This run uses the ASAP7 PDK with modified .lib files. The gates' delay, capacitance and power values were changed, so the results differ from those of the original ASAP7. The other PDK files (.lef, .gds, wire RC) are unchanged.

`config.mk`:
```
export PLATFORM = asap7
export DESIGN_NAME = pipeline_trace_buffer_flat
export DESIGN_NICKNAME = d
export VERILOG_FILES = /design/src/rtl/pipeline_trace_buffer_if.sv /design/src/rtl/pipeline_trace_buffer.sv /design/src/flat_wrapper.sv
export SDC_FILE = /design/constraint.sdc
export NUM_CORES = 1
export LEC_CHECK = 0
export ABC_AREA = 1
export BUFFER_PORTS_ARGS = -buffer_cell BUFx2_ASAP7_75t_R
export CAP_MARGIN = 40
export CORE_ASPECT_RATIO = 0.75
export CORE_MARGIN = 0.5
export CORE_UTILIZATION = 34
export CORNER = WC
export DETAILED_ROUTE_END_ITERATION = 6
export HOLD_SLACK_MARGIN = 15.0
export SLEW_MARGIN = 20
export SYNTH_ARGS = -nofsm -noshare
export SYNTH_HDL_FRONTEND = slang
export SYNTH_SLANG_ARGS = --single-unit
export WC_NLDM_LIB_FILES = /design/modified/asap7sc7p5t_AO_RVT_SS_nldm_211120.lib /design/modified/asap7sc7p5t_INVBUF_RVT_SS_nldm_220122.lib /design/modified/asap7sc7p5t_OA_RVT_SS_nldm_211120.lib /design/modified/asap7sc7p5t_SIMPLE_RVT_SS_nldm_211120.lib /design/modified/asap7sc7p5t_SEQ_RVT_SS_nldm_220123.lib
```
`constraint.sdc`:
```
# times in ps, capacitances in fF
create_clock -name clk -period 1250 [get_ports clk]
set_clock_uncertainty 20 [all_clocks]
set_input_delay 125 -clock clk [delete_from_list [all_inputs] [get_ports clk]]
set_output_delay 125 -clock clk [all_outputs]
set_load 2 [all_outputs]
```
`src/rtl/pipeline_trace_buffer_if.sv`:
```
// Decode-side capture, trigger and readback signals of the pipeline trace buffer.
// master drives capture/trigger/read requests, slave is the trace buffer itself.
interface pipeline_trace_buffer_if #(
  parameter int XLEN  = 32,
  parameter int DEPTH = 16
);
  localparam int AW = $clog2(DEPTH);

  logic            arm_i;
  logic            cap_valid_i;
  logic [XLEN-1:0] cap_pc_i;
  logic [31:0]     cap_instr_i;
  logic [4:0]      cap_rs1_i;
  logic [4:0]      cap_rs2_i;
  logic [4:0]      cap_rd_i;
  logic            trig_en_i;
  logic [XLEN-1:0] trig_pc_i;
  logic            rd_req_i;
  logic [AW-1:0]   rd_idx_i;
  logic            rd_valid_o;
  logic [XLEN-1:0] rd_pc_o;
  logic [31:0]     rd_instr_o;
  logic [4:0]      rd_rs1_o;
  logic [4:0]      rd_rs2_o;
  logic [4:0]      rd_rd_o;
  logic [31:0]     rd_cycle_o;
  logic [1:0]      state_o;
  logic [AW:0]     count_o;

  modport master (
    output arm_i, cap_valid_i, cap_pc_i, cap_instr_i, cap_rs1_i, cap_rs2_i, cap_rd_i,
    output trig_en_i, trig_pc_i, rd_req_i, rd_idx_i,
    input  rd_valid_o, rd_pc_o, rd_instr_o, rd_rs1_o, rd_rs2_o, rd_rd_o, rd_cycle_o,
    input  state_o, count_o
  );

  modport slave (
    input  arm_i, cap_valid_i, cap_pc_i, cap_instr_i, cap_rs1_i, cap_rs2_i, cap_rd_i,
    input  trig_en_i, trig_pc_i, rd_req_i, rd_idx_i,
    output rd_valid_o, rd_pc_o, rd_instr_o, rd_rs1_o, rd_rs2_o, rd_rd_o, rd_cycle_o,
    output state_o, count_o
  );
endinterface

```
`src/rtl/pipeline_trace_buffer.sv`:
```
// Circular decode-stage trace buffer that freezes POST_TRIG captures after a PC-match trigger.
// Optional per-entry cycle stamps are built only when TRACE_CYCLE_STAMP_EN is defined.
module pipeline_trace_buffer #(
  parameter int XLEN      = 32,
  parameter int DEPTH     = 16,
  parameter int POST_TRIG = 4
) (
  input logic clk,
  input logic rst,
  pipeline_trace_buffer_if.slave bus
);
  localparam int AW = $clog2(DEPTH);
  localparam int CW = AW + 1;
  localparam logic [AW-1:0] PTR_ONE   = AW'(1);
  localparam logic [CW-1:0] CNT_ONE   = CW'(1);
  localparam logic [CW-1:0] CNT_FULL  = CW'(DEPTH);
  localparam logic [CW-1:0] POST_LOAD = CW'(POST_TRIG);

  typedef enum logic [1:0] {
    S_IDLE   = 2'd0,
    S_ARMED  = 2'd1,
    S_POST   = 2'd2,
    S_FROZEN = 2'd3
  } state_e;

  state_e        state_q, state_d;
  logic [AW-1:0] wr_ptr_q, wr_ptr_d;
  logic [CW-1:0] count_q, count_d;
  logic [CW-1:0] post_q, post_d;
  logic          we_s;
  logic          trig_hit_s;
  logic [AW-1:0] wr_ptr_inc_s;
  logic [CW-1:0] count_inc_s;

  logic [XLEN-1:0] pc_mem_q    [DEPTH];
  logic [31:0]     instr_mem_q [DEPTH];
  logic [4:0]      rs1_mem_q   [DEPTH];
  logic [4:0]      rs2_mem_q   [DEPTH];
  logic [4:0]      rd_mem_q    [DEPTH];

  logic            rd_valid_q;
  logic [XLEN-1:0] rd_pc_q;
  logic [31:0]     rd_instr_q;
  logic [4:0]      rd_rs1_q;
  logic [4:0]      rd_rs2_q;
  logic [4:0]      rd_rd_q;
  logic            rd_hit_s;
  logic [AW-1:0]   rd_phys_s;

  assign trig_hit_s   = bus.cap_valid_i & bus.trig_en_i & (bus.cap_pc_i == bus.trig_pc_i);
  assign wr_ptr_inc_s = wr_ptr_q + PTR_ONE;
  // count saturates at DEPTH; the oldest entry is then silently overwritten
  assign count_inc_s  = (count_q == CNT_FULL) ? count_q : (count_q + CNT_ONE);

  always_comb begin
    state_d  = state_q;
    wr_ptr_d = wr_ptr_q;
    count_d  = count_q;
    post_d   = post_q;
    we_s     = 1'b0;
    if (bus.arm_i) begin
      state_d  = S_ARMED;
      wr_ptr_d = '0;
      count_d  = '0;
      post_d   = '0;
    end else begin
      case (state_q)
        S_IDLE: state_d = S_IDLE;
        S_ARMED: begin
          if (bus.cap_valid_i) begin
            we_s     = 1'b1;
            wr_ptr_d = wr_ptr_inc_s;
            count_d  = count_inc_s;
            if (trig_hit_s) begin
              if (POST_TRIG == 0) begin
                state_d = S_FROZEN;
              end else begin
                state_d = S_POST;
                post_d  = POST_LOAD;
              end
            end else begin
              state_d = S_ARMED;
            end
          end else begin
            state_d = S_ARMED;
          end
        end
        S_POST: begin
          if (bus.cap_valid_i) begin
            we_s     = 1'b1;
            wr_ptr_d = wr_ptr_inc_s;
            count_d  = count_inc_s;
            post_d   = post_q - CNT_ONE;
            if (post_q == CNT_ONE) begin
              state_d = S_FROZEN;
            end else begin
              state_d = S_POST;
            end
          end else begin
            state_d = S_POST;
          end
        end
        S_FROZEN: state_d = S_FROZEN;
        default:  state_d = S_IDLE;
      endcase
    end
  end

  always_ff @(posedge clk) begin
    if (rst) begin
      state_q  <= S_IDLE;
      wr_ptr_q <= '0;
      count_q  <= '0;
      post_q   <= '0;
    end else begin
      state_q  <= state_d;
      wr_ptr_q <= wr_ptr_d;
      count_q  <= count_d;
      post_q   <= post_d;
    end
  end

  always_ff @(posedge clk) begin
    if (we_s && !rst) begin
      pc_mem_q[wr_ptr_q]    <= bus.cap_pc_i;
      instr_mem_q[wr_ptr_q] <= bus.cap_instr_i;
      rs1_mem_q[wr_ptr_q]   <= bus.cap_rs1_i;
      rs2_mem_q[wr_ptr_q]   <= bus.cap_rs2_i;
      rd_mem_q[wr_ptr_q]    <= bus.cap_rd_i;
    end
  end

  // Reads see the current (pre-arm) pointers, so an arm in the same cycle cannot disturb them
  assign rd_hit_s  = (state_q == S_FROZEN) && ({1'b0, bus.rd_idx_i} < count_q);
  assign rd_phys_s = wr_ptr_q - count_q[AW-1:0] + bus.rd_idx_i;

  always_ff @(posedge clk) begin
    if (rst) begin
      rd_valid_q <= 1'b0;
      rd_pc_q    <= '0;
      rd_instr_q <= 32'd0;
      rd_rs1_q   <= 5'd0;
      rd_rs2_q   <= 5'd0;
      rd_rd_q    <= 5'd0;
    end else begin
      rd_valid_q <= bus.rd_req_i;
      if (bus.rd_req_i) begin
        if (rd_hit_s) begin
          rd_pc_q    <= pc_mem_q[rd_phys_s];
          rd_instr_q <= instr_mem_q[rd_phys_s];
          rd_rs1_q   <= rs1_mem_q[rd_phys_s];
          rd_rs2_q   <= rs2_mem_q[rd_phys_s];
          rd_rd_q    <= rd_mem_q[rd_phys_s];
        end else begin
          rd_pc_q    <= '0;
          rd_instr_q <= 32'd0;
          rd_rs1_q   <= 5'd0;
          rd_rs2_q   <= 5'd0;
          rd_rd_q    <= 5'd0;
        end
      end
    end
  end

`ifdef TRACE_CYCLE_STAMP_EN
  logic [31:0] cyc_q;
  logic [31:0] cyc_mem_q [DEPTH];
  logic [31:0] rd_cycle_q;

  always_ff @(posedge clk) begin
    if (rst) begin
      cyc_q <= 32'd0;
    end else begin
      cyc_q <= cyc_q + 32'd1;
    end
  end

  always_ff @(posedge clk) begin
    if (we_s && !rst) begin
      cyc_mem_q[wr_ptr_q] <= cyc_q;
    end
  end

  always_ff @(posedge clk) begin
    if (rst) begin
      rd_cycle_q <= 32'd0;
    end else if (bus.rd_req_i) begin
      rd_cycle_q <= rd_hit_s ? cyc_mem_q[rd_phys_s] : 32'd0;
    end
  end

  assign bus.rd_cycle_o = rd_cycle_q;
`else
  assign bus.rd_cycle_o = 32'd0;
`endif

  assign bus.rd_valid_o = rd_valid_q;
  assign bus.rd_pc_o    = rd_pc_q;
  assign bus.rd_instr_o = rd_instr_q;
  assign bus.rd_rs1_o   = rd_rs1_q;
  assign bus.rd_rs2_o   = rd_rs2_q;
  assign bus.rd_rd_o    = rd_rd_q;
  assign bus.state_o    = state_q;
  assign bus.count_o    = count_q;
endmodule
```
`src/flat_wrapper.sv`:
```
// flat-port wrapper written by rule: the top's interface ports become plain ports
module pipeline_trace_buffer_flat 
#(
  parameter int XLEN      = 32,
  parameter int DEPTH     = 16,
  parameter int POST_TRIG = 4
)
  (clk, rst, bus_arm_i, bus_cap_valid_i, bus_cap_pc_i, bus_cap_instr_i, bus_cap_rs1_i, bus_cap_rs2_i, bus_cap_rd_i, bus_trig_en_i, bus_trig_pc_i, bus_rd_req_i, bus_rd_idx_i, bus_rd_valid_o, bus_rd_pc_o, bus_rd_instr_o, bus_rd_rs1_o, bus_rd_rs2_o, bus_rd_rd_o, bus_rd_cycle_o, bus_state_o, bus_count_o);
  pipeline_trace_buffer_if #(.XLEN(XLEN), .DEPTH(DEPTH)) bus_i ();
  input logic clk;
  input logic rst;
  input wire logic [$bits(bus_i.arm_i)-1:0] bus_arm_i;
  input wire logic [$bits(bus_i.cap_valid_i)-1:0] bus_cap_valid_i;
  input wire logic [$bits(bus_i.cap_pc_i)-1:0] bus_cap_pc_i;
  input wire logic [$bits(bus_i.cap_instr_i)-1:0] bus_cap_instr_i;
  input wire logic [$bits(bus_i.cap_rs1_i)-1:0] bus_cap_rs1_i;
  input wire logic [$bits(bus_i.cap_rs2_i)-1:0] bus_cap_rs2_i;
  input wire logic [$bits(bus_i.cap_rd_i)-1:0] bus_cap_rd_i;
  input wire logic [$bits(bus_i.trig_en_i)-1:0] bus_trig_en_i;
  input wire logic [$bits(bus_i.trig_pc_i)-1:0] bus_trig_pc_i;
  input wire logic [$bits(bus_i.rd_req_i)-1:0] bus_rd_req_i;
  input wire logic [$bits(bus_i.rd_idx_i)-1:0] bus_rd_idx_i;
  output wire logic [$bits(bus_i.rd_valid_o)-1:0] bus_rd_valid_o;
  output wire logic [$bits(bus_i.rd_pc_o)-1:0] bus_rd_pc_o;
  output wire logic [$bits(bus_i.rd_instr_o)-1:0] bus_rd_instr_o;
  output wire logic [$bits(bus_i.rd_rs1_o)-1:0] bus_rd_rs1_o;
  output wire logic [$bits(bus_i.rd_rs2_o)-1:0] bus_rd_rs2_o;
  output wire logic [$bits(bus_i.rd_rd_o)-1:0] bus_rd_rd_o;
  output wire logic [$bits(bus_i.rd_cycle_o)-1:0] bus_rd_cycle_o;
  output wire logic [$bits(bus_i.state_o)-1:0] bus_state_o;
  output wire logic [$bits(bus_i.count_o)-1:0] bus_count_o;
  assign bus_i.arm_i = bus_arm_i;
  assign bus_i.cap_valid_i = bus_cap_valid_i;
  assign bus_i.cap_pc_i = bus_cap_pc_i;
  assign bus_i.cap_instr_i = bus_cap_instr_i;
  assign bus_i.cap_rs1_i = bus_cap_rs1_i;
  assign bus_i.cap_rs2_i = bus_cap_rs2_i;
  assign bus_i.cap_rd_i = bus_cap_rd_i;
  assign bus_i.trig_en_i = bus_trig_en_i;
  assign bus_i.trig_pc_i = bus_trig_pc_i;
  assign bus_i.rd_req_i = bus_rd_req_i;
  assign bus_i.rd_idx_i = bus_rd_idx_i;
  assign bus_rd_valid_o = bus_i.rd_valid_o;
  assign bus_rd_pc_o = bus_i.rd_pc_o;
  assign bus_rd_instr_o = bus_i.rd_instr_o;
  assign bus_rd_rs1_o = bus_i.rd_rs1_o;
  assign bus_rd_rs2_o = bus_i.rd_rs2_o;
  assign bus_rd_rd_o = bus_i.rd_rd_o;
  assign bus_rd_cycle_o = bus_i.rd_cycle_o;
  assign bus_state_o = bus_i.state_o;
  assign bus_count_o = bus_i.count_o;
  pipeline_trace_buffer #(.XLEN(XLEN), .DEPTH(DEPTH), .POST_TRIG(POST_TRIG)) u_core (.clk(clk), .rst(rst), .bus(bus_i));
endmodule
```
`asap7_excerpts/config.mk`:
```
# Some lines of asap7/config.mk
# The design's config.mk overrides what is set with ?=.
export DONT_USE_CELLS          = *x1p*_ASAP7* *xp*_ASAP7*
export DONT_USE_CELLS          += SDF* ICG*
export PLACE_DENSITY ?= 0.60
export MIN_ROUTING_LAYER       ?= M2
export MIN_CLK_ROUTING_LAYER   ?= M4
export MAX_ROUTING_LAYER       ?= M7
```
`asap7_excerpts/tech.lef`:
```
# Some lines of asap7/lef/asap7_tech_1x_201209.lef
LAYER M1
  TYPE ROUTING ;
  DIRECTION VERTICAL ;
  PITCH 0.036 ;
  WIDTH 0.018 ;
END M1
LAYER M2
  TYPE ROUTING ;
  DIRECTION HORIZONTAL ;
  WIDTH 0.018 ;
  PITCH 0.045 0.036 ;
END M2
LAYER M3
  TYPE ROUTING ;
  DIRECTION VERTICAL ;
  PITCH 0.036 ;
  WIDTH 0.018 ;
END M3
LAYER M4
  TYPE ROUTING ;
  DIRECTION HORIZONTAL ;
  PITCH 0.048 ;
  WIDTH 0.024 ;
END M4
LAYER M5
  TYPE ROUTING ;
  DIRECTION VERTICAL ;
  PITCH 0.048 ;
  WIDTH 0.024 ;
END M5
LAYER M6
  TYPE ROUTING ;
  DIRECTION HORIZONTAL ;
  PITCH 0.064 ;
  WIDTH 0.032 ;
END M6
LAYER M7
  TYPE ROUTING ;
  DIRECTION VERTICAL ;
  PITCH 0.064 ;
  WIDTH 0.032 ;
  TYPE ROUTING ;
  DIRECTION VERTICAL ;
END M7
# Some lines of asap7/lef/asap7sc7p5t_28_R_1x_220121a.lef
SITE asap7sc7p5t
  CLASS CORE ;
  SIZE 0.054 BY 0.270 ;
END asap7sc7p5t
```
`asap7_excerpts/setRC.tcl`:
```
# Some lines of asap7/setRC.tcl
# kohm/um and fF/um, for estimates until the routed wires are extracted.
set_layer_rc -layer M2 -resistance 4.62311E-02 -capacitance 1.84542E-01
set_layer_rc -layer M3 -resistance 3.63251E-02 -capacitance 1.53955E-01
set_layer_rc -layer M4 -resistance 2.03083E-02 -capacitance 1.89434E-01
set_layer_rc -layer M5 -resistance 1.93005E-02 -capacitance 1.71593E-01
set_layer_rc -layer M6 -resistance 1.18619E-02 -capacitance 1.76146E-01
set_layer_rc -layer M7 -resistance 1.25311E-02 -capacitance 1.47030E-01
set_wire_rc -signal -resistance 3.23151E-02 -capacitance 1.73323E-01
set_wire_rc -clock -resistance 5.13971E-02 -capacitance 1.44549E-01
```
`asap7_excerpts/modified/cells.lib`:
```
/* modified .lib: these are not the original PDK's values */
/* An excerpt, not the whole library; the values are the modified ones that the flow read. Cells:
   for some kinds of gate, the type with the most total area after synthesis of the first run. Some
   cells of the worst setup path after layout of the first run are included. Some of that path's
   arcs have their delay table, with only the index points near the path's slews and loads. Of an
   arc's conditions, only those that set its delay on the path are kept. Further tables are
   examples, with their first few index points only. All files have the units and conditions of the
   first. Other cells, attributes and tables are omitted. */
/* /design/modified/asap7sc7p5t_AO_RVT_SS_nldm_211120.lib (modified) */
library (asap7sc7p5t_AO_RVT_SS_nldm_211120) {
  delay_model : table_lookup;
  capacitive_load_unit (1,ff);
  leakage_power_unit : "1pW";
  time_unit : "1ps";
  voltage_unit : "1V";
  nom_voltage : 0.63;
  lu_table_template (delay_template_7x7_x1) {
    variable_1 : input_net_transition;
    variable_2 : total_output_net_capacitance;
  }
  cell (AO21x1_ASAP7_75t_R) {
    area : 0.08748;
    leakage_power () {
      value : 957.342;
    }
    pin (Y) {
      direction : output;
      function : "(A1 * A2) + (B)";
      max_capacitance : 46.08;
    }
    pin (A1) {
      direction : input;
      capacitance : 0.617407;
    }
    pin (A2) {
      direction : input;
      capacitance : 0.633902;
    }
    pin (B) {
      direction : input;
      capacitance : 0.634969;
    }
  }
  cell (AOI21x1_ASAP7_75t_R) {
    area : 0.11664;
    pin (Y) {
      direction : output;
      function : "(!A1 * !B) + (!A2 * !B)";
      max_capacitance : 23.04;
      timing () {
        related_pin : "A2";
        timing_sense : negative_unate;
        timing_type : combinational;
        cell_rise (delay_template_7x7_x1) {
          index_1 ("10, 20, 40");
          index_2 ("0.36, 0.72, 1.44");
          values ( \
            "10.0134, 11.703, 15.0317", \
            "11.8253, 13.5519, 16.8796", \
            "14.3721, 16.4463, 20.302" \
          );
        }
      }
    }
    pin (A1) {
      direction : input;
      capacitance : 1.23534;
    }
    pin (A2) {
      direction : input;
      capacitance : 1.06242;
    }
    pin (B) {
      direction : input;
      capacitance : 1.27962;
    }
  }
}
/* /design/modified/asap7sc7p5t_INVBUF_RVT_SS_nldm_220122.lib (modified) */
library (asap7sc7p5t_INVBUF_RVT_SS_nldm_211120) {
  lu_table_template (delay_template_7x7_x1) {
    variable_1 : input_net_transition;
    variable_2 : total_output_net_capacitance;
  }
  cell (BUFx2_ASAP7_75t_R) {
    area : 0.0729;
    leakage_power () {
      value : 1074.96;
    }
    pin (Y) {
      direction : output;
      function : "A";
      max_capacitance : 92.16;
    }
    pin (A) {
      direction : input;
      capacitance : 0.43559;
    }
  }
  cell (BUFx6f_ASAP7_75t_R) {
    area : 0.1458;
    pin (Y) {
      direction : output;
      function : "A";
      max_capacitance : 184.32;
      timing () {
        related_pin : "A";
        timing_sense : positive_unate;
        timing_type : combinational;
        cell_rise (delay_template_7x7_x1) {
          index_1 ("80, 160, 320");
          index_2 ("11.52, 23.04, 46.08");
          values ( \
            "49.0534, 60.9051, 84.1723", \
            "61.7165, 73.6058, 96.8251", \
            "79.0148, 91.0494, 114.081" \
          );
        }
      }
    }
    pin (A) {
      direction : input;
      capacitance : 0.962546;
    }
  }
  cell (INVx1_ASAP7_75t_R) {
    area : 0.04374;
    leakage_power () {
      value : 558.655;
    }
    pin (Y) {
      direction : output;
      function : "!A";
      max_capacitance : 46.08;
    }
    pin (A) {
      direction : input;
      capacitance : 0.555615;
    }
  }
  cell (INVx5_ASAP7_75t_R) {
    area : 0.10206;
    pin (Y) {
      direction : output;
      function : "!A";
      max_capacitance : 184.32;
      timing () {
        related_pin : "A";
        timing_sense : negative_unate;
        timing_type : combinational;
        cell_rise (delay_template_7x7_x1) {
          index_1 ("20, 40, 80");
          index_2 ("23.04, 46.08, 92.16");
          values ( \
            "34.5629, 60.065, 110.991", \
            "40.9683, 66.4631, 117.239", \
            "53.8664, 79.6216, 130.351" \
          );
        }
      }
    }
    pin (A) {
      direction : input;
      capacitance : 2.58988;
    }
  }
}
/* /design/modified/asap7sc7p5t_OA_RVT_SS_nldm_211120.lib (modified) */
library (asap7sc7p5t_OA_RVT_SS_nldm_211120) {
  lu_table_template (delay_template_7x7_x1) {
    variable_1 : input_net_transition;
    variable_2 : total_output_net_capacitance;
  }
  power_lut_template (power_template_7x7_x1) {
    variable_1 : input_transition_time;
    variable_2 : total_output_net_capacitance;
  }
  cell (OAI21x1_ASAP7_75t_R) {
    area : 0.11664;
    leakage_power () {
      value : 1336.45;
    }
    pin (Y) {
      direction : output;
      function : "(!A1 * !A2) + (!B)";
      max_capacitance : 46.08;
      timing () {
        related_pin : "A2";
        timing_sense : negative_unate;
        timing_type : combinational;
        cell_fall (delay_template_7x7_x1) {
          index_1 ("5, 10, 20, 40");
          index_2 ("0.72, 1.44, 2.88, 5.76");
          values ( \
            "6.67779, 8.62351, 12.4777, 20.1468", \
            "7.53832, 9.4902, 13.3405, 21.0267", \
            "9.1015, 11.1325, 14.9646, 22.6681", \
            "11.5202, 13.8648, 18.1703, 25.9578" \
          );
        }
      }
      internal_power () {
        related_pin : "B";
        when : "(!A1 * A2)";
        rise_power (power_template_7x7_x1) {
          index_1 ("5, 10");
          index_2 ("0.72, 1.44, 2.88");
          values ( \
            "0.314979, 0.31892, 0.322378", \
            "0.30938, 0.313313, 0.318888" \
          );
        }
      }
    }
    pin (A1) {
      direction : input;
      capacitance : 1.05909;
    }
    pin (A2) {
      direction : input;
      capacitance : 0.900598;
    }
    pin (B) {
      direction : input;
      capacitance : 1.20259;
    }
  }
}
/* /design/modified/asap7sc7p5t_SIMPLE_RVT_SS_nldm_211120.lib (modified) */
library (asap7sc7p5t_SIMPLE_RVT_SS_nldm_211120) {
  lu_table_template (delay_template_7x7_x1) {
    variable_1 : input_net_transition;
    variable_2 : total_output_net_capacitance;
  }
  power_lut_template (power_template_7x7_x1) {
    variable_1 : input_transition_time;
    variable_2 : total_output_net_capacitance;
  }
  cell (AND2x2_ASAP7_75t_R) {
    area : 0.08748;
    leakage_power () {
      value : 1693.85;
    }
    pin (Y) {
      direction : output;
      function : "(A * B)";
      max_capacitance : 92.16;
      timing () {
        related_pin : "A";
        timing_sense : positive_unate;
        timing_type : combinational;
        cell_rise (delay_template_7x7_x1) {
          index_1 ("5, 10, 20");
          index_2 ("1.44, 2.88");
          values ( \
            "23.5152, 28.2303", \
            "24.7002, 29.413", \
            "26.8771, 31.5752" \
          );
        }
      }
    }
    pin (A) {
      direction : input;
      capacitance : 0.52357;
    }
    pin (B) {
      direction : input;
      capacitance : 0.573754;
    }
  }
  cell (FAx1_ASAP7_75t_R) {
    area : 0.20412;
    leakage_power () {
      value : 2385.48;
    }
    pin (CON) {
      direction : output;
      function : "(!A * !B) + (!A * !CI) + (!B * !CI)";
      max_capacitance : 46.08;
    }
    pin (SN) {
      direction : output;
      function : "(A * B * !CI) + (A * !B * CI) + (!A * B * CI) + (!A * !B * !CI)";
      max_capacitance : 46.08;
      timing () {
        related_pin : "CON";
        timing_sense : negative_unate;
        timing_type : combinational_fall;
        when : "(A * B * !CI)";
        cell_fall (delay_template_7x7_x1) {
          index_1 ("40, 80, 160");
          index_2 ("0.72, 1.44");
          values ( \
            "16.8151, 21.11", \
            "22.425, 28.3601", \
            "29.675, 38.0049" \
          );
        }
      }
    }
    pin (A) {
      direction : input;
      capacitance : 2.03452;
    }
    pin (B) {
      direction : input;
      capacitance : 2.22612;
    }
    pin (CI) {
      direction : input;
      capacitance : 1.68928;
    }
  }
  cell (NAND2x1_ASAP7_75t_R) {
    area : 0.08748;
    leakage_power () {
      value : 1009.7;
    }
    pin (Y) {
      direction : output;
      function : "(!A) + (!B)";
      max_capacitance : 46.08;
      timing () {
        related_pin : "A";
        timing_sense : negative_unate;
        timing_type : combinational;
        cell_rise (delay_template_7x7_x1) {
          index_1 ("5, 10");
          index_2 ("0.72, 1.44");
          values ( \
            "10.8693, 14.3158", \
            "12.0632, 15.5393" \
          );
        }
      }
    }
    pin (A) {
      direction : input;
      capacitance : 0.878654;
    }
    pin (B) {
      direction : input;
      capacitance : 0.878222;
    }
  }
  cell (NOR2x1_ASAP7_75t_R) {
    area : 0.08748;
    leakage_power () {
      value : 960.296;
    }
    pin (Y) {
      direction : output;
      function : "(!A * !B)";
      max_capacitance : 46.08;
      timing () {
        related_pin : "B";
        timing_sense : negative_unate;
        timing_type : combinational;
        cell_rise (delay_template_7x7_x1) {
          index_1 ("10, 20, 40");
          index_2 ("0.72, 1.44");
          values ( \
            "8.09736, 10.9573", \
            "9.90828, 12.7483", \
            "12.2959, 16.1171" \
          );
        }
      }
      internal_power () {
        related_pin : "B";
        rise_power (power_template_7x7_x1) {
          index_1 ("5, 10");
          index_2 ("0.72, 1.44, 2.88");
          values ( \
            "0.193388, 0.196203, 0.197748", \
            "0.188203, 0.191579, 0.194403" \
          );
        }
      }
    }
    pin (A) {
      direction : input;
      capacitance : 1.02482;
    }
    pin (B) {
      direction : input;
      capacitance : 1.04166;
    }
  }
  cell (OR3x1_ASAP7_75t_R) {
    area : 0.08748;
    leakage_power () {
      value : 1321.91;
    }
    pin (Y) {
      direction : output;
      function : "(A) + (B) + (C)";
      max_capacitance : 46.08;
      timing () {
        related_pin : "A";
        timing_sense : positive_unate;
        timing_type : combinational;
        cell_rise (delay_template_7x7_x1) {
          index_1 ("5, 10, 20");
          index_2 ("0.72, 1.44");
          values ( \
            "13.6681, 17.1307", \
            "14.9072, 18.3868", \
            "17.3782, 20.8394" \
          );
        }
      }
    }
    pin (A) {
      direction : input;
      capacitance : 0.510736;
    }
    pin (B) {
      direction : input;
      capacitance : 0.47514;
    }
    pin (C) {
      direction : input;
      capacitance : 0.475624;
    }
  }
  cell (TIELOx1_ASAP7_75t_R) {
    area : 0.04374;
    leakage_power () {
      value : 2.01995;
    }
    pin (L) {
      direction : output;
      function : "0";
    }
  }
  cell (XNOR2x2_ASAP7_75t_R) {
    area : 0.16038;
    leakage_power () {
      value : 2000.78;
    }
    pin (Y) {
      direction : output;
      function : "(A * B) + (!A * !B)";
      max_capacitance : 92.16;
      timing () {
        related_pin : "A";
        timing_sense : positive_unate;
        timing_type : combinational;
        when : "B";
        cell_rise (delay_template_7x7_x1) {
          index_1 ("5, 10, 20");
          index_2 ("1.44, 2.88");
          values ( \
            "28.3588, 33.5924", \
            "29.5357, 34.7712", \
            "31.8553, 37.0812" \
          );
        }
      }
    }
    pin (A) {
      direction : input;
      capacitance : 1.03752;
    }
    pin (B) {
      direction : input;
      capacitance : 0.98761;
    }
  }
}
/* /design/modified/asap7sc7p5t_SEQ_RVT_SS_nldm_220123.lib (modified) */
library (asap7sc7p5t_SEQ_RVT_SS_nldm_220123) {
  lu_table_template (delay_template_7x7) {
    variable_1 : input_net_transition;
    variable_2 : total_output_net_capacitance;
  }
  power_lut_template (passive_power_template_7x1) {
    variable_1 : input_transition_time;
  }
  cell (DFFHQNx1_ASAP7_75t_R) {
    area : 0.2916;
    leakage_power () {
      value : 2707.49;
    }
    pin (QN) {
      direction : output;
      function : "IQN";
      max_capacitance : 46.08;
      timing () {
        related_pin : "CLK";
        timing_sense : non_unate;
        timing_type : rising_edge;
        cell_rise (delay_template_7x7) {
          index_1 ("10, 20, 40");
          index_2 ("5.76, 11.52");
          values ( \
            "97.4069, 130.469", \
            "100.608, 133.662", \
            "106.518, 139.578" \
          );
        }
      }
    }
    pin (CLK) {
      direction : input;
      capacitance : 0.446638;
      internal_power () {
        when : "(!D * !QN)";
        fall_power (passive_power_template_7x1) {
          index_1 ("5, 10");
          values ( \
            "0.649875, 0.646847" \
          );
        }
      }
    }
    pin (D) {
      direction : input;
      capacitance : 0.524726;
    }
    ff (IQN,IQNN) {
      clocked_on : "CLK";
      next_state : "!D";
    }
  }
}
```
The following results are with the modified .lib, not the original.
; Word level (Yosys, flattened, before mapping)
; Memories as Yosys holds them, arrays and structs flattened.
; Index checks and enable logic that the tools add are counted.
; W data, S select, Z words.
[word_totals]
register_bits = 96
mem_bits_rw = 1264
in_bits = 121
out_inout_bits = 119
wordCells = 64
mem_count = 5
[mem_list]
columns = name, words, word_bits, read_ports, rd_clocked_by_memory_dff, wr, line
row1 = u_core.instr_mem_q, 16, 32, 1, 0, 1, pipeline_trace_buffer.sv:36  ; logic [31:0] instr_mem_q [DEPTH];
row2 = u_core.pc_mem_q, 16, 32, 1, 0, 1, pipeline_trace_buffer.sv:35  ; logic [XLEN-1:0] pc_mem_q [DEPTH];
row3 = u_core.rd_mem_q, 16, 5, 1, 0, 1, pipeline_trace_buffer.sv:39  ; logic [4:0] rd_mem_q [DEPTH];
row4 = u_core.rs1_mem_q, 16, 5, 1, 0, 1, pipeline_trace_buffer.sv:37  ; logic [4:0] rs1_mem_q [DEPTH];
row5 = u_core.rs2_mem_q, 16, 5, 1, 0, 1, pipeline_trace_buffer.sv:38  ; logic [4:0] rs2_mem_q [DEPTH];
[op_classes]
n_addsub = 5
order_cmp = 1
eq_ne = 9
muxes = 20
bitwise_logic = 3
n_reduce_logical = 10
[ops]
columns = operator, n
row1 = $mux W32, 2
row2 = $eq A32 B32 Y1, 1
row3 = $mux W5, 6
row4 = $pmux W5 S2, 1
row5 = $mux W1, 8
row6 = $pmux W2 S4, 1
row7 = $add A5 B1 Y5 const B, 1
row8 = $eq A5 B1 Y1 const B, 1
row9 = $eq A5 B5 Y1 const B, 1
row10 = $lt A4 B5 Y1, 1
row11 = $sub A5 B1 Y5 const B, 1
row12 = $add A4 B1 Y4 const B, 1
row13 = $add A4 B4 Y4, 1
row14 = $eq A2 B2 Y1 const B, 2
row15 = $mux W2, 2
row16 = $ne A2 B2 Y1 const B, 2
row17 = $reduce_and A4 Y1, 1
row18 = $reduce_or A2 Y1, 2
row19 = $sub A4 B4 Y4, 1
row20 = $reduce_and A3 Y1, 1
row21 = $and A1 B1 Y1, 2
row22 = $eq A2 B1 Y1 const B, 1
row23 = $logic_and A1 B1 Y1, 2
row24 = $logic_not A2 Y1, 1
row25 = other kinds (5), 5

; Depth between registers and ports, before layout
; Gate-level depths: netlist of the first run.
[logic_depth]
ltp_word = 7
depth_mapped = 22
depth_no_buf = 16

; Worst setup path after synthesis of the first run
; Ideal clock, no wire load.
[synth_path]
kind = reg-to-reg
startpoint = reg u_core.wr_ptr_q[0]
endpoint = reg u_core.rd_instr_q[16], in the netlist u_core.bus.rd_instr_o[16]
setup_ps = 26.1
t_arrival_ps = 600.9
required_time_ps = 1203.9
setup_slack_ps = 603.0
path_stages_with_launch = 19
period_less_slack_ps = 647.0
path_cell_list = DFFHQNx1 -> BUFx6f -> INVx3 -> NOR2x2 -> OAI21x1 -> INVx2 -> BUFx3 -> BUFx4f -> BUFx6f -> FAx1 -> FAx1 -> BUFx2 -> INVx1 -> BUFx2 -> BUFx2 -> OAI21x1 -> NOR2x1 -> OAI21x1 -> AOI21x1
[synth_via]
elab_chain_cells = 4
[synth_lines]
columns = element, line
row1 = from (decl), pipeline_trace_buffer.sv:27  ; logic [AW-1:0] wr_ptr_q, wr_ptr_d;
row2 = from (signal assigned), pipeline_trace_buffer.sv:117  ; wr_ptr_q <= wr_ptr_d;
row3 = $sub A4 B4 Y4, pipeline_trace_buffer.sv:135  ; assign rd_phys_s = wr_ptr_q - count_q[AW-1:0] + bus.rd_idx_i;
row4 = $add A4 B4 Y4, pipeline_trace_buffer.sv:135
row5 = $mem_v2 Z16 W32, --
row6 = $mux W32, pipeline_trace_buffer.sv:148  ; if (rd_hit_s) begin
row7 = to (signal assigned), pipeline_trace_buffer.sv:150  ; rd_instr_q <= instr_mem_q[rd_phys_s];
row8 = to (decl), pipeline_trace_buffer.sv:43  ; logic [31:0] rd_instr_q;
; No other way between the ends.
; A chain may end at the register's enable or synchronous reset.

; Worst setup path in the final report of the first run
[layout_path]
startpoint = reg u_core.wr_ptr_q[0]
endpoint = reg u_core.rd_pc_q[13], in the netlist u_core.bus.rd_pc_o[13]
[layout_via]
elab_chain_cells = 4
[layout_lines]
columns = element, line
row1 = $sub A4 B4 Y4, pipeline_trace_buffer.sv:135
row2 = $add A4 B4 Y4, pipeline_trace_buffer.sv:135
row3 = $mem_v2 Z16 W32, --
row4 = $mux W32, pipeline_trace_buffer.sv:148
row5 = to (signal assigned), pipeline_trace_buffer.sv:149  ; rd_pc_q <= pc_mem_q[rd_phys_s];
row6 = to (decl), pipeline_trace_buffer.sv:42  ; logic [XLEN-1:0] rd_pc_q;
; No other way between the ends.

; Use of the excerpt's cells after synthesis of the first run
[synth_cells_by_type]
columns = cell, n, area_um2
row1 = DFFHQNx1, 1360, 396.576
row2 = NOR2x1, 2205, 192.893
row3 = OAI21x1, 1038, 121.072
row4 = AO21x1, 1378, 120.547
row5 = INVx1, 923, 40.372
row6 = AND2x2, 318, 27.819
row7 = BUFx2, 344, 25.078
row8 = BUFx6f, 111, 16.184
row9 = AOI21x1, 89, 10.381
row10 = NAND2x1, 41, 3.587
row11 = FAx1, 4, 0.816
row12 = XNOR2x2, 5, 0.802
row13 = OR3x1, 3, 0.262
row14 = TIELOx1, 1, 0.044
row15 = other types (26), 556, 60.215
row16 = total, 8376, 1016.649

; Cell delays on the worst setup path of the routed design of the first run
; With extracted wires. A load is pins plus wire; the timer also models wire resistance, so a delay can differ from the table's value at that load.
[layout_path_start]
kind = reg-to-reg
launch_clk_at_ps = 122.5
[layout_path_arcs]
columns = cell, arc, edges, wire_delay_in_ps, input_slew_ps, fanout, load_cap_fF, cell_delay_ps
row1 = DFFHQNx1, CLK -> QN, rise -> rise, 0.0, 18.8, 8, 10.00, 124.0
row2 = INVx3, A -> Y, rise -> fall, 1.1, 140.7, 4, 5.02, 36.7
row3 = NOR2x2, B -> Y, fall -> rise, 0.3, 43.0, 4, 5.50, 22.0
row4 = OAI21x1, A2 -> Y, rise -> fall, 0.3, 33.8, 2, 4.41, 21.2
row5 = INVx5, A -> Y, fall -> rise, 0.3, 32.1, 38, 36.10, 45.6
row6 = FAx1, A -> CON, rise -> fall, 2.2, 104.0, 1, 2.09, 40.2
row7 = FAx1, A -> CON, fall -> rise, 0.1, 49.5, 2, 2.35, 43.6
row8 = FAx1, CON -> SN, rise -> fall, 0.0, 69.2, 1, 1.02, 23.2
row9 = BUFx6f, A -> Y, fall -> fall, 0.1, 39.1, 16, 28.80, 47.9
row10 = BUFx16f, A -> Y, fall -> fall, 9.2, 65.1, 18, 32.50, 47.1
row11 = INVx3, A -> Y, fall -> rise, 27.9, 92.6, 13, 23.83, 74.4
row12 = BUFx6f, A -> Y, rise -> rise, 1.4, 114.0, 7, 16.36, 53.8
row13 = BUFx16f, A -> Y, rise -> rise, 0.3, 49.0, 18, 33.13, 37.6
row14 = BUFx16f, A -> Y, rise -> rise, 24.9, 87.9, 13, 25.14, 46.4
row15 = OAI21x1, B -> Y, rise -> fall, 25.3, 85.4, 1, 1.10, 19.4
row16 = NOR2x1, B -> Y, fall -> rise, 0.1, 20.5, 1, 1.26, 12.1
row17 = OAI21x1, A2 -> Y, rise -> fall, 0.2, 15.9, 1, 1.71, 11.1
row18 = AOI21x1, A2 -> Y, fall -> rise, 0.3, 34.1, 1, 0.61, 15.0
[layout_capture]
t_arrival_ps = 937.7
required_time_ps = 1329.3
setup_slack_ps = 391.6

The following results are with the modified .lib, not the original.
==> impl_metrics.ini, run 1 <==
[status]
status = finished clean

[detailed_routing]
route.m4.wl_mm = 2.100
antenna_left = 0
wl_per_cell_um = 2.811
drt-vias-per-instance = 7.661
wl_m2_mm = 10.88
wirelength_mm = 24.58
vias = 66990
drtIter0Drc = 1229
routed.top_layer = M6
first_pass_iters = 5
drc = 0
dr_wl_m3_mm = 11.10

[worst_setup_path]
critPathCaptureType = flop
crit_buf_inv = 8
required_ps = 1329
slowest_delay_ps = 124
crit_type = reg2reg
crit_arrival_ps = 938
critPathSlowestCell = DFFHQNx1
crit_fanout = 38
cp-startpoint = u_core.wr_ptr_q[0]$_SDFFE_PP0P_
start_kind = flop
timing.rr.start = u_core.wr_ptr_q[0]$_SDFFE_PP0P_
cp_top_family = buffers and inverters
crit_chain = INVx3, NOR2x2, OAI21x1, INVx5, FAx1, FAx1, BUFx6f, BUFx16f, INVx3, BUFx6f, BUFx16f, BUFx16f, OAI21x1, NOR2x1, OAI21x1, AOI21x1

[timing]
min_period_over_period_pct = 68.68
period_minus_slack_ps = 858.4
setup_tns_ps = 0
fin_ws_ps = 391.6
rsz0062_at_grt = no
worst_pin_slew_ps = 256.9
hold_viol_final = 0
maxSlewHeadroom_pct = 19.73
drv_slew = 0
setup_viol = 0
fmax_mhz = 1165

[yosys]
yosysSeqAreaShare_pct = 39.01
synth.avg_cell_area_um2 = 0.1214
synth_cell_types = 40
netlist_area_um2 = 1017
yosysWarnings = 1
synth_cells = 8376
synth-seq-cells = 1360

[power]
ir_drop_mv = 1.306
p_per_area_nw_per_um2 = 2858
p_total_mw = 2.995
power.leakage_nw = 9552

[clocking]
numCtsBuffers = 86
cts-resized-gates = 0
clkLatencyLatePin_ps = 127
cts_tree = done
cts-root-buf = BUFx16f
cts_max_level = 3
cts.path.max_buffers = 3
clkTransAtPathRegs_ps = 19
clock_sinks = 1360

[min_path]
hp-start = bus_cap_instr_i[12]
holdCritPathClass = in2reg

[global_route]
first_global_vias = 59040
grt_max_degree = 76
grt_pass1_wl_mm = 35.86
overflow = 0
grt_util_all_layers_pct = 9.312

[floorplan]
start_util_pct = 34.11
die_y_um = 48.36
rows = 175
dieArea_um2 = 3102
coreArea_um2 = 2980
chipWidth_um = 64.14
io-pin-count = 240

[layout]
layout-drive-gt1-share_pct = 13.51
diodes = 0
finalNonFillerCells = 8744
nets = 8274
syn_to_final_growth_pct = 3.062
final_common_cell = NOR2x1
mostFrequentLayoutCells = 2205 x NOR2x1, 1378 x AO21x1, 1360 x DFFHQNx1

[place]
port_buffers = 207
dp_cells = 8562
gp_congestion = 0.5531
dp_hpwl_mm = 15.23
place_ws_ps = 398.0

[flow_run]
maxCapViolCount = 0
==> cells in the mapped netlist <==
cell type | n | share of area, %
NOR2x1 | 2205 | 19
AO21x1 | 1378 | 12
AOI22x1 | 1 | 0.014
NAND2x2 | 3 | 0.043
OR3x1 | 3 | 0.026
BUFx6f | 111 | 1.6
AND5x1 | 1 | 0.011
OR5x1 | 1 | 0.011
DFFHQNx1 | 1360 | 39
BUFx4 | 3 | 0.030
TIELOx1 | 1 | 0.0043
NOR3x1 | 4 | 0.063
BUFx5 | 15 | 0.17
BUFx2 | 344 | 2.5
AO22x1 | 1 | 0.013
BUFx12f | 18 | 0.46
INVx2 | 5 | 0.029
BUFx3 | 175 | 1.5
OAI21x1 | 1038 | 12
XNOR2x2 | 5 | 0.079
AND2x4 | 6 | 0.086
FAx1 | 4 | 0.080
AO21x2 | 44 | 0.44
OA21x2 | 173 | 1.7
INVx4 | 2 | 0.017
XOR2x2 | 5 | 0.079
AND2x2 | 318 | 2.7
NOR2x2 | 6 | 0.086
OA211x2 | 2 | 0.023
INVx3 | 2 | 0.014
NAND2x1 | 41 | 0.35
AOI21x1 | 89 | 1.0
NAND3x1 | 9 | 0.14
BUFx4f | 56 | 0.64
INVx1 | 923 | 4.0
OAI22x1 | 6 | 0.086
AND3x1 | 13 | 0.11
AND3x4 | 3 | 0.060
OR4x1 | 1 | 0.010
NOR3x2 | 1 | 0.029
==> sequential cells by signal (all words and copies together) (netlist names) <==
name                   cells
u_core.wr_ptr_q            4
u_core.bus.rd_instr_o     32
u_core.bus.count_o         5
u_core.bus.rd_rs1_o        5
u_core.rs2_mem_q          80
u_core.post_q              5
u_core.bus.rd_pc_o        32
u_core.rs1_mem_q          80
u_core.rd_mem_q           80
u_core.bus.rd_rs2_o        5
u_core.bus.rd_rd_o         5
u_core.bus.rd_valid_o      1
u_core.bus.state_o         2
u_core.pc_mem_q          512
u_core.instr_mem_q       512
==> metal layers <==
| metal | GRT usage, % | up-vias |
|---|---|---|
| M1 | - | 25830 |
| M2 | 24.33 | 37600 |
| M3 | 17.84 | 3195 |
| M4 | 1.963 | 357 |
| M5 | 1.272 | 2 |
| M6 | 0.01392 | 0 |
| M7 | 0 | - |
==> per-stage QoR <==
step	hold WS (ps)	util (%)	area (um^2)
4_1_cts	15.25	35.10	1046
3_3_place_gp	53.68	33.41	995.6
3_5_place_dp	53.53	33.43	996.4
5_1_grt	19.42	35.16	1048
6_report	32.62	35.16	1048
2_1_floorplan	51.99	-	1018
==> final timing paths <==
check,slack (ps),endpoint,depth (start not counted)
setup reg to reg,392,u_core.bus.rd_pc_o[13]$_SDFFE_PP0P_,16
hold reg to reg,55,u_core.pc_mem_q[12][7]$_DFFE_PP_,2
setup / recovery,392,u_core.bus.rd_pc_o[13]$_SDFFE_PP0P_,16
hold / removal,33,u_core.instr_mem_q[5][12]$_DFFE_PP_,2
==> power breakdown <==
group / internal (mW) / switching (mW)
clock: 0.632 / 0.382
sequential: 1.52 / 0.0175
combinational: 0.171 / 0.260
==> kinds of logic after synthesis <==
group           Yosys count  share of synthesized area [%]
buf+inv                1654                          10.91
xor+xnor                 10                         0.1578
other cells               1                       0.004302
compound gates         2732                          27.10
simple gates           2615                          22.74
fa+ha+maj                 4                        0.08031
flops                  1360                          39.01
==> area by class of cell <==
cell class	count	area, um^2
Sequential cell	1360	396.6
Clock inverter	34	4.651
Tie cell	32	1.400
Clock buffer	122	43.61
Multi-Input combinational cell	5361	509.2
Timing Repair Buffer	376	35.87
Inverter	932	41.09
Tap cell	527	15.37
Fill cell	13690	1932
==> what timing repair did <==
action                                 4_1_cts  5_1_grt
endpoints found under the hold margin      111        0
setup buffers                                0        0
hold buffers                                21        0
Note: power is estimated with default switching activity, not from simulation.
==> run 2: changes to the inputs <==
--- a/config.mk
+++ b/config.mk
@@ -5,7 +5,7 @@
 export SDC_FILE = /design/constraint.sdc
 export NUM_CORES = 1
 export LEC_CHECK = 0
-export ABC_AREA = 1
+export ABC_AREA = 0
 export BUFFER_PORTS_ARGS = -buffer_cell BUFx2_ASAP7_75t_R
 export CAP_MARGIN = 40
 export CORE_ASPECT_RATIO = 0.75
==> constraint.sdc (replaced) <==
# times in ps, capacitances in fF
create_clock -name clk -period 775 [get_ports clk]
set_clock_uncertainty 20 [all_clocks]
set_input_delay 77.5 -clock clk [delete_from_list [all_inputs] [get_ports clk]]
set_output_delay 77.5 -clock clk [all_outputs]
set_load 2 [all_outputs]
The following results are with the modified .lib, not the original.
==> run 2 against run 1 <==
Net effect: utilization rose by 0.84 points; total power rose by 58%; worst setup slack got worse by 320 ps; clock power rose by 57%; synthesized area fell by 6.7%; sequential power rose by 61%; register-to-register slack got worse by 320 ps; non-clock buffer count rose by 234.
==> impl_metrics.ini, run 2 <==
[clocking]
cts-root-buf = BUFx16f
cts_hold_buf = 175
postCtsSetupBuffers = 0
clkLatencyLatePin_ps = 125
clkTransAtPathRegs_ps = 19
numCtsBuffers = 82
cts_tree = done
clock_sinks = 1360
cts.path.max_buffers = 3
cts-resized-gates = 0
cts_max_level = 3

[detailed_routing]
vias = 64900
antenna_left = 0
first_pass_iters = 4
drt-vias-per-instance = 8.362
wl_per_cell_um = 3.111
drc = 0
route.m4.wl_mm = 2.837
dr_wl_m3_mm = 10.16
drtIter0Drc = 1749
wirelength_mm = 24.14
wl_m2_mm = 10.63

[layout]
seq_area_um2 = 396.6
layout-drive-gt1-share_pct = 27.73
fillCellCount = 12230
finalNonFillerCells = 7761
syn_to_final_growth_pct = 5.494
final_common_cell = DFFHQNx1
multi_input_area_um2 = 467.7
reg_top3 = u_core.instr_mem_q: 512 flops, u_core.pc_mem_q: 512 flops
mostFrequentLayoutCells = 1360 x DFFHQNx1, 1269 x NOR2x1, 1269 x AO21x1
nets = 7312
diodes = 0

[global_route]
grt_util_all_layers_pct = 9.669
overflow = 0
first_global_vias = 55880
grt_max_degree = 123
grt_pass1_wl_mm = 34.66

[floorplan]
chipWidth_um = 61.99
start_util_pct = 34.12
io-pin-count = 240
die_y_um = 46.74
dieArea_um2 = 2897
coreArea_um2 = 2779
rows = 169

[timing]
rsz0062_at_grt = no
whs_ps = 28.10
min_period_over_period_pct = 90.82
drv_slew = 0
maxSlewHeadroom_pct = 21.47
period_minus_slack_ps = 703.9
setup_viol = 0
hold_viol_final = 0
worst_pin_slew_ps = 251.3
setup_tns_ps = 0
fin_ws_ps = 71.14
fmax_mhz = 1421

[yosys]
synth_top_area_share_pct = 41.81
yosysTopAreaCell = DFFHQNx1
synth-seq-cells = 1360
yosys-top-cells-area = DFFHQNx1 42%, AO21x1 12%, NOR2x1 12%
netlist_area_um2 = 948.4
synthFlopType = DFFHQNx1
async_reset_ff_share_pct = 0
synth_cells = 7287
synth_common_cells = 1360 x DFFHQNx1, 1270 x AO21x1, 1269 x NOR2x1, 635 x BUFx2, 573 x AND2x2
yosysMostFrequentCell = DFFHQNx1
yosysSeqAreaShare_pct = 41.81
yosysWarnings = 1
synth.avg_cell_area_um2 = 0.1302
synth_cell_types = 41

[place]
gp_congestion = 0.5628
dp_hpwl_mm = 15.41
place_ws_ps = 89.80
port_buffers = 207
dp_cells = 7433

[power]
power.leakage_nw = 9513
comb_power_share_pct = 13.6
p_switching_mw = 0.9347
seqPwrFrac_pct = 52.6
ir_drop_mv = 2.432
p_int_mw = 3.777
clock_power_share_pct = 33.7
switching_share_pct = 19.80
p_per_area_nw_per_um2 = 4719
p_total_mw = 4.721

[worst_setup_path]
crit_type = reg2reg
critPathCaptureType = flop
crit_fanout = 38
cp-startpoint = u_core.bus.count_o[1]$_SDFFE_PP0P_
start_kind = flop
timing.rr.start = u_core.bus.count_o[1]$_SDFFE_PP0P_
crit_arrival_ps = 784
reg2reg_depth = 10
required_ps = 856

[min_path]
holdCritPathClass = in2reg
hp-start = bus_cap_rd_i[0]
hold_depth = 3

[status]
status = finished clean

[flow_run]
maxCapViolCount = 0
[run 2: cell types whose count changed after synthesis, moves of 83 or more]
cell / previous run / this run
OAI21x1: 1038 / 3
NOR2x1: 2205 / 1269
INVx1: 923 / 440
OR4x1: 1 / 324
OA211x2: 2 / 318
NAND2x1: 41 / 338
BUFx2: 344 / 635
AND2x2: 318 / 573
OA21x2: 173 / 7
OA33x2: 0 / 156
AO21x1: 1378 / 1270
AOI21x1: 89 / 3
BUFx6f: 111 / 25
AND4x1: 0 / 83
[run 2: kinds of logic after synthesis]
logic type | Yosys count | synth area share [%]
XOR/XNOR | 30 | 0.5135
adder cells (fa/ha/maj) | 4 | 0.08609
flip-flops | 1360 | 41.81
AO/OA/AOI/OAI | 2017 | 23.99
other | 1 | 0.004612
buffers and inverters | 1265 | 8.869
AND/OR/NAND/NOR | 2610 | 24.72
[run 2: path summary, 6_finish.rpt]
check / to / slack, ps
setup reg to reg: u_core.bus.rd_rs2_o[2]$_SDFFE_PP0P_ / 71
hold reg to reg: u_core.instr_mem_q[2][18]$_DFFE_PP_ / 60
hold / removal: u_core.rd_mem_q[0][0]$_DFFE_PP_ / 28
setup / recovery: u_core.bus.rd_rs2_o[2]$_SDFFE_PP0P_ / 71
[run 2: stage by stage]
step                      area (um^2)  util, %
after floorplan                 949.8        -
after global placement          939.7    33.81
after detailed placement        940.2    33.83
after CTS                       999.1    35.95
after global routing             1001    36.00
final                            1001    36.00
[run 2: worst max-delay path, cell delays in order (launching register included)]
cell and delay [ps]:
DFFHQNx1 83, INVx1 39, FAx1 87, FAx1 52, FAx1 57, BUFx3 43, OR2x2 63, BUFx6f 63
OA33x2 57, AOI221x1 27, AO211x2 34
[run 2: power groups by stage]
stage,Combinational (mW),Clock [mW],Sequential [mW]
after floorplan,0.546,0,2.56
after global placement,0.620,0,2.56
after detailed placement,0.622,0,2.56
after CTS,0.638,1.60,2.49
after global routing,0.666,1.65,2.48
final,0.644,1.59,2.48
[run 2: cell type report]
class | count | share of cell area, %
clock inverters | 21 | 0.2652
well taps | 509 | 1.483
tie cells | 32 | 0.1399
flip-flops and latches | 1360 | 39.64
repair buffers | 610 | 5.452
inverters | 440 | 1.929
multi-input cells | 4661 | 46.75
clock buffers | 128 | 4.348
[run 2: routing by layer]
layer,track usage (%),vias up
M1,-,24410
M2,25.87,36110
M3,17.16,3992
M4,3.076,386
M5,1.401,4
M6,0,0
M7,0,-
==> run 3: changes to the inputs <==
--- a/config.mk
+++ b/config.mk
@@ -9,7 +9,7 @@
 export BUFFER_PORTS_ARGS = -buffer_cell BUFx2_ASAP7_75t_R
 export CAP_MARGIN = 40
 export CORE_ASPECT_RATIO = 0.75
-export CORE_MARGIN = 0.5
+export CORE_MARGIN = 1
 export CORE_UTILIZATION = 34
 export CORNER = WC
 export DETAILED_ROUTE_END_ITERATION = 6
The following results are with the modified .lib, not the original.
==> run 3 against run 2 <==
Net effect: register-to-register slack lost 22 ps; fmax shrank 3.0%; critical path depth is the same; count of clock-buffer cells in the layout shrank 6; via count shrank 0.11%; largest cell class unchanged.
==> impl_metrics.ini, run 3 (same netlist as run 2, synthesis figures left out) <==
[layout]
post-route-util_pct = 36.10
fillCellCount = 12310
diodes = 0
layout-drive-gt1-share_pct = 28.11
reg_top3 = u_core.instr_mem_q: 512 flops, u_core.pc_mem_q: 512 flops
final_area_um2 = 1004
final_common_cell = DFFHQNx1
nets = 7353
syn_to_final_growth_pct = 5.808
mostFrequentLayoutCells = 1360 x DFFHQNx1, 1269 x NOR2x1, 1269 x AO21x1

[worst_setup_path]
crit_type = reg2reg
cp-startpoint = u_core.bus.count_o[1]$_SDFFE_PP0P_
crit_chain = INVx1, FAx1, FAx1, BUFx6f, BUFx6f, NAND2x1, BUFx6f, OA33x2, AOI221x1, AO211x2
r2r_slack_ps = 50
endpoint = u_core.bus.rd_pc_o[25]$_SDFFE_PP0P_
critPathCaptureType = flop
path_depth = 10
crit_arrival_ps = 816
start_kind = flop
critPathMostFrequentCell = BUFx6f
critPathSlowestCell = FAx1
crit_buf_inv = 4
r2r_end = u_core.bus.rd_pc_o[25]$_SDFFE_PP0P_
crit_fanout = 88
cp_top_family = buffers and inverters
timing.rr.start = u_core.bus.count_o[1]$_SDFFE_PP0P_
reg2reg_depth = 10
slowest_delay_ps = 88
required_ps = 865

[detailed_routing]
drc = 0
route.m4.wl_mm = 2.546
wl_per_cell_um = 3.094
drt-vias-per-instance = 8.312
vias = 64830
antenna_left = 0
dr_wl_m3_mm = 10.37
drtIter0Drc = 1675
wl_m2_mm = 10.74
first_pass_iters = 4
wirelength_mm = 24.13

[floorplan]
chipWidth_um = 62.99
io-pin-count = 240
die_y_um = 47.74
dieArea_um2 = 3007
coreArea_um2 = 2779
start_util_pct = 34.12
rows = 169

[power]
power.leakage_nw = 9568
p_switching_mw = 0.9312
seqPwrFrac_pct = 52.8
switching_share_pct = 19.81
clock_power_share_pct = 33.4
p_int_mw = 3.761
comb_power_share_pct = 13.7
ir_drop_mv = 2.272
p_per_area_nw_per_um2 = 4685
p_total_mw = 4.701

[timing]
rsz0062_at_grt = no
min_period_over_period_pct = 93.61
fin_ws_ps = 49.53
period_minus_slack_ps = 725.5
setup_tns_ps = 0
drv_slew = 0
maxSlewHeadroom_pct = 19.84
worst_pin_slew_ps = 256.5
fmax_mhz = 1378
hold_viol_final = 0
setup_viol = 0

[clocking]
cts.path.max_buffers = 3
clock_sinks = 1360
postCtsSetupBuffers = 0
cts_tree = done
cts_max_level = 3
clkTransAtPathRegs_ps = 21
clkLatencyLatePin_ps = 124
cts-root-buf = BUFx16f
numCtsBuffers = 81

[global_route]
overflow = 0
grt_util_all_layers_pct = 9.284
grt_pass1_wl_mm = 34.86
grt_max_degree = 103
first_global_vias = 56280

[status]
status = finished clean

[flow_run]
maxCapViolCount = 0

[place]
port_buffers = 207
place_ws_ps = 59.24
dp_hpwl_mm = 15.78
gp_congestion = 0.5641
placed_area_um2 = 942.8

[min_path]
holdCritPathClass = in2reg
run 3: through the flow:
step,hold WS (ps),std cells
after floorplan,57.82,7318
after global placement,60.54,7461
after detailed placement,60.23,7465
after CTS,15.25,7793
after global routing,20.21,7799
final,26.55,7799
run 3: power by group through the flow:
stage          registers (mW)  clock network (mW)  logic, mW
6_report                 2.48                1.57      0.645
2_1_floorplan            2.56                   0      0.546
4_1_cts                  2.49                1.58      0.640
3_3_place_gp             2.56                   0      0.622
3_5_place_dp             2.56                   0      0.624
5_1_grt                  2.48                1.63      0.667
run 3: worst register-to-register path, stage delays in order, from the launching register on:
cell      delay, ps
DFFHQNx1         83
INVx1            40
FAx1             89
FAx1             76
BUFx6f           40
BUFx6f           70
NAND2x1          72
BUFx6f           61
OA33x2           98
AOI221x1         30
AO211x2          34
run 3: what timing repair did:
| item | 4_1_cts | 5_1_grt |
|---|---|---|
| hold buffers | 183 | 0 |
| hold endpoints to repair | 1173 | 0 |
| gates resized for setup | 0 | 0 |
| endpoints found under the setup margin | 0 | 0 |
run 3: final cells by class:
type / instances / area (um^2) / area share, %
Clock buffer: 122 / 42.69 / 4.254
Clock inverter: 23 / 3.178 / 0.3167
Inverter: 440 / 19.30 / 1.924
Multi-Input combinational cell: 4661 / 467.7 / 46.61
Sequential cell: 1360 / 396.6 / 39.52
Tap cell: 509 / 14.84 / 1.479
Tie cell: 32 / 1.400 / 0.1395
Timing Repair Buffer: 652 / 57.81 / 5.761
run 3: metal layers:
| layer | share of wire (%) | global-route usage (%) | up-vias |
|---|---|---|---|
| M1 | - | - | 24490 |
| M2 | 45 | 24.88 | 36330 |
| M3 | 43 | 16.88 | 3630 |
| M4 | 11 | 2.572 | 377 |
| M5 | 1.9 | 1.151 | 4 |
| M6 | 0.0083 | 0 | 0 |
| M7 | 0 | 0 | - |
run 3: how the worst min path moves through the flow:
stage | startpoint | to | slack, ps | depth (start not counted)
global placement | u_core.instr_mem_q[15][16]$_DFFE_PP_ | u_core.instr_mem_q[15][16]$_DFFE_PP_ | 61 | 2
floorplan | u_core.instr_mem_q[2][18]$_DFFE_PP_ | u_core.instr_mem_q[2][18]$_DFFE_PP_ | 58 | 2
CTS | bus_cap_instr_i[15] | u_core.instr_mem_q[8][15]$_DFFE_PP_ | 15 | 4
finish | bus_cap_instr_i[23] | u_core.instr_mem_q[9][23]$_DFFE_PP_ | 27 | 4
detailed placement | u_core.pc_mem_q[6][11]$_DFFE_PP_ | u_core.pc_mem_q[6][11]$_DFFE_PP_ | 60 | 2
global route | bus_cap_instr_i[23] | u_core.instr_mem_q[9][23]$_DFFE_PP_ | 20 | 4
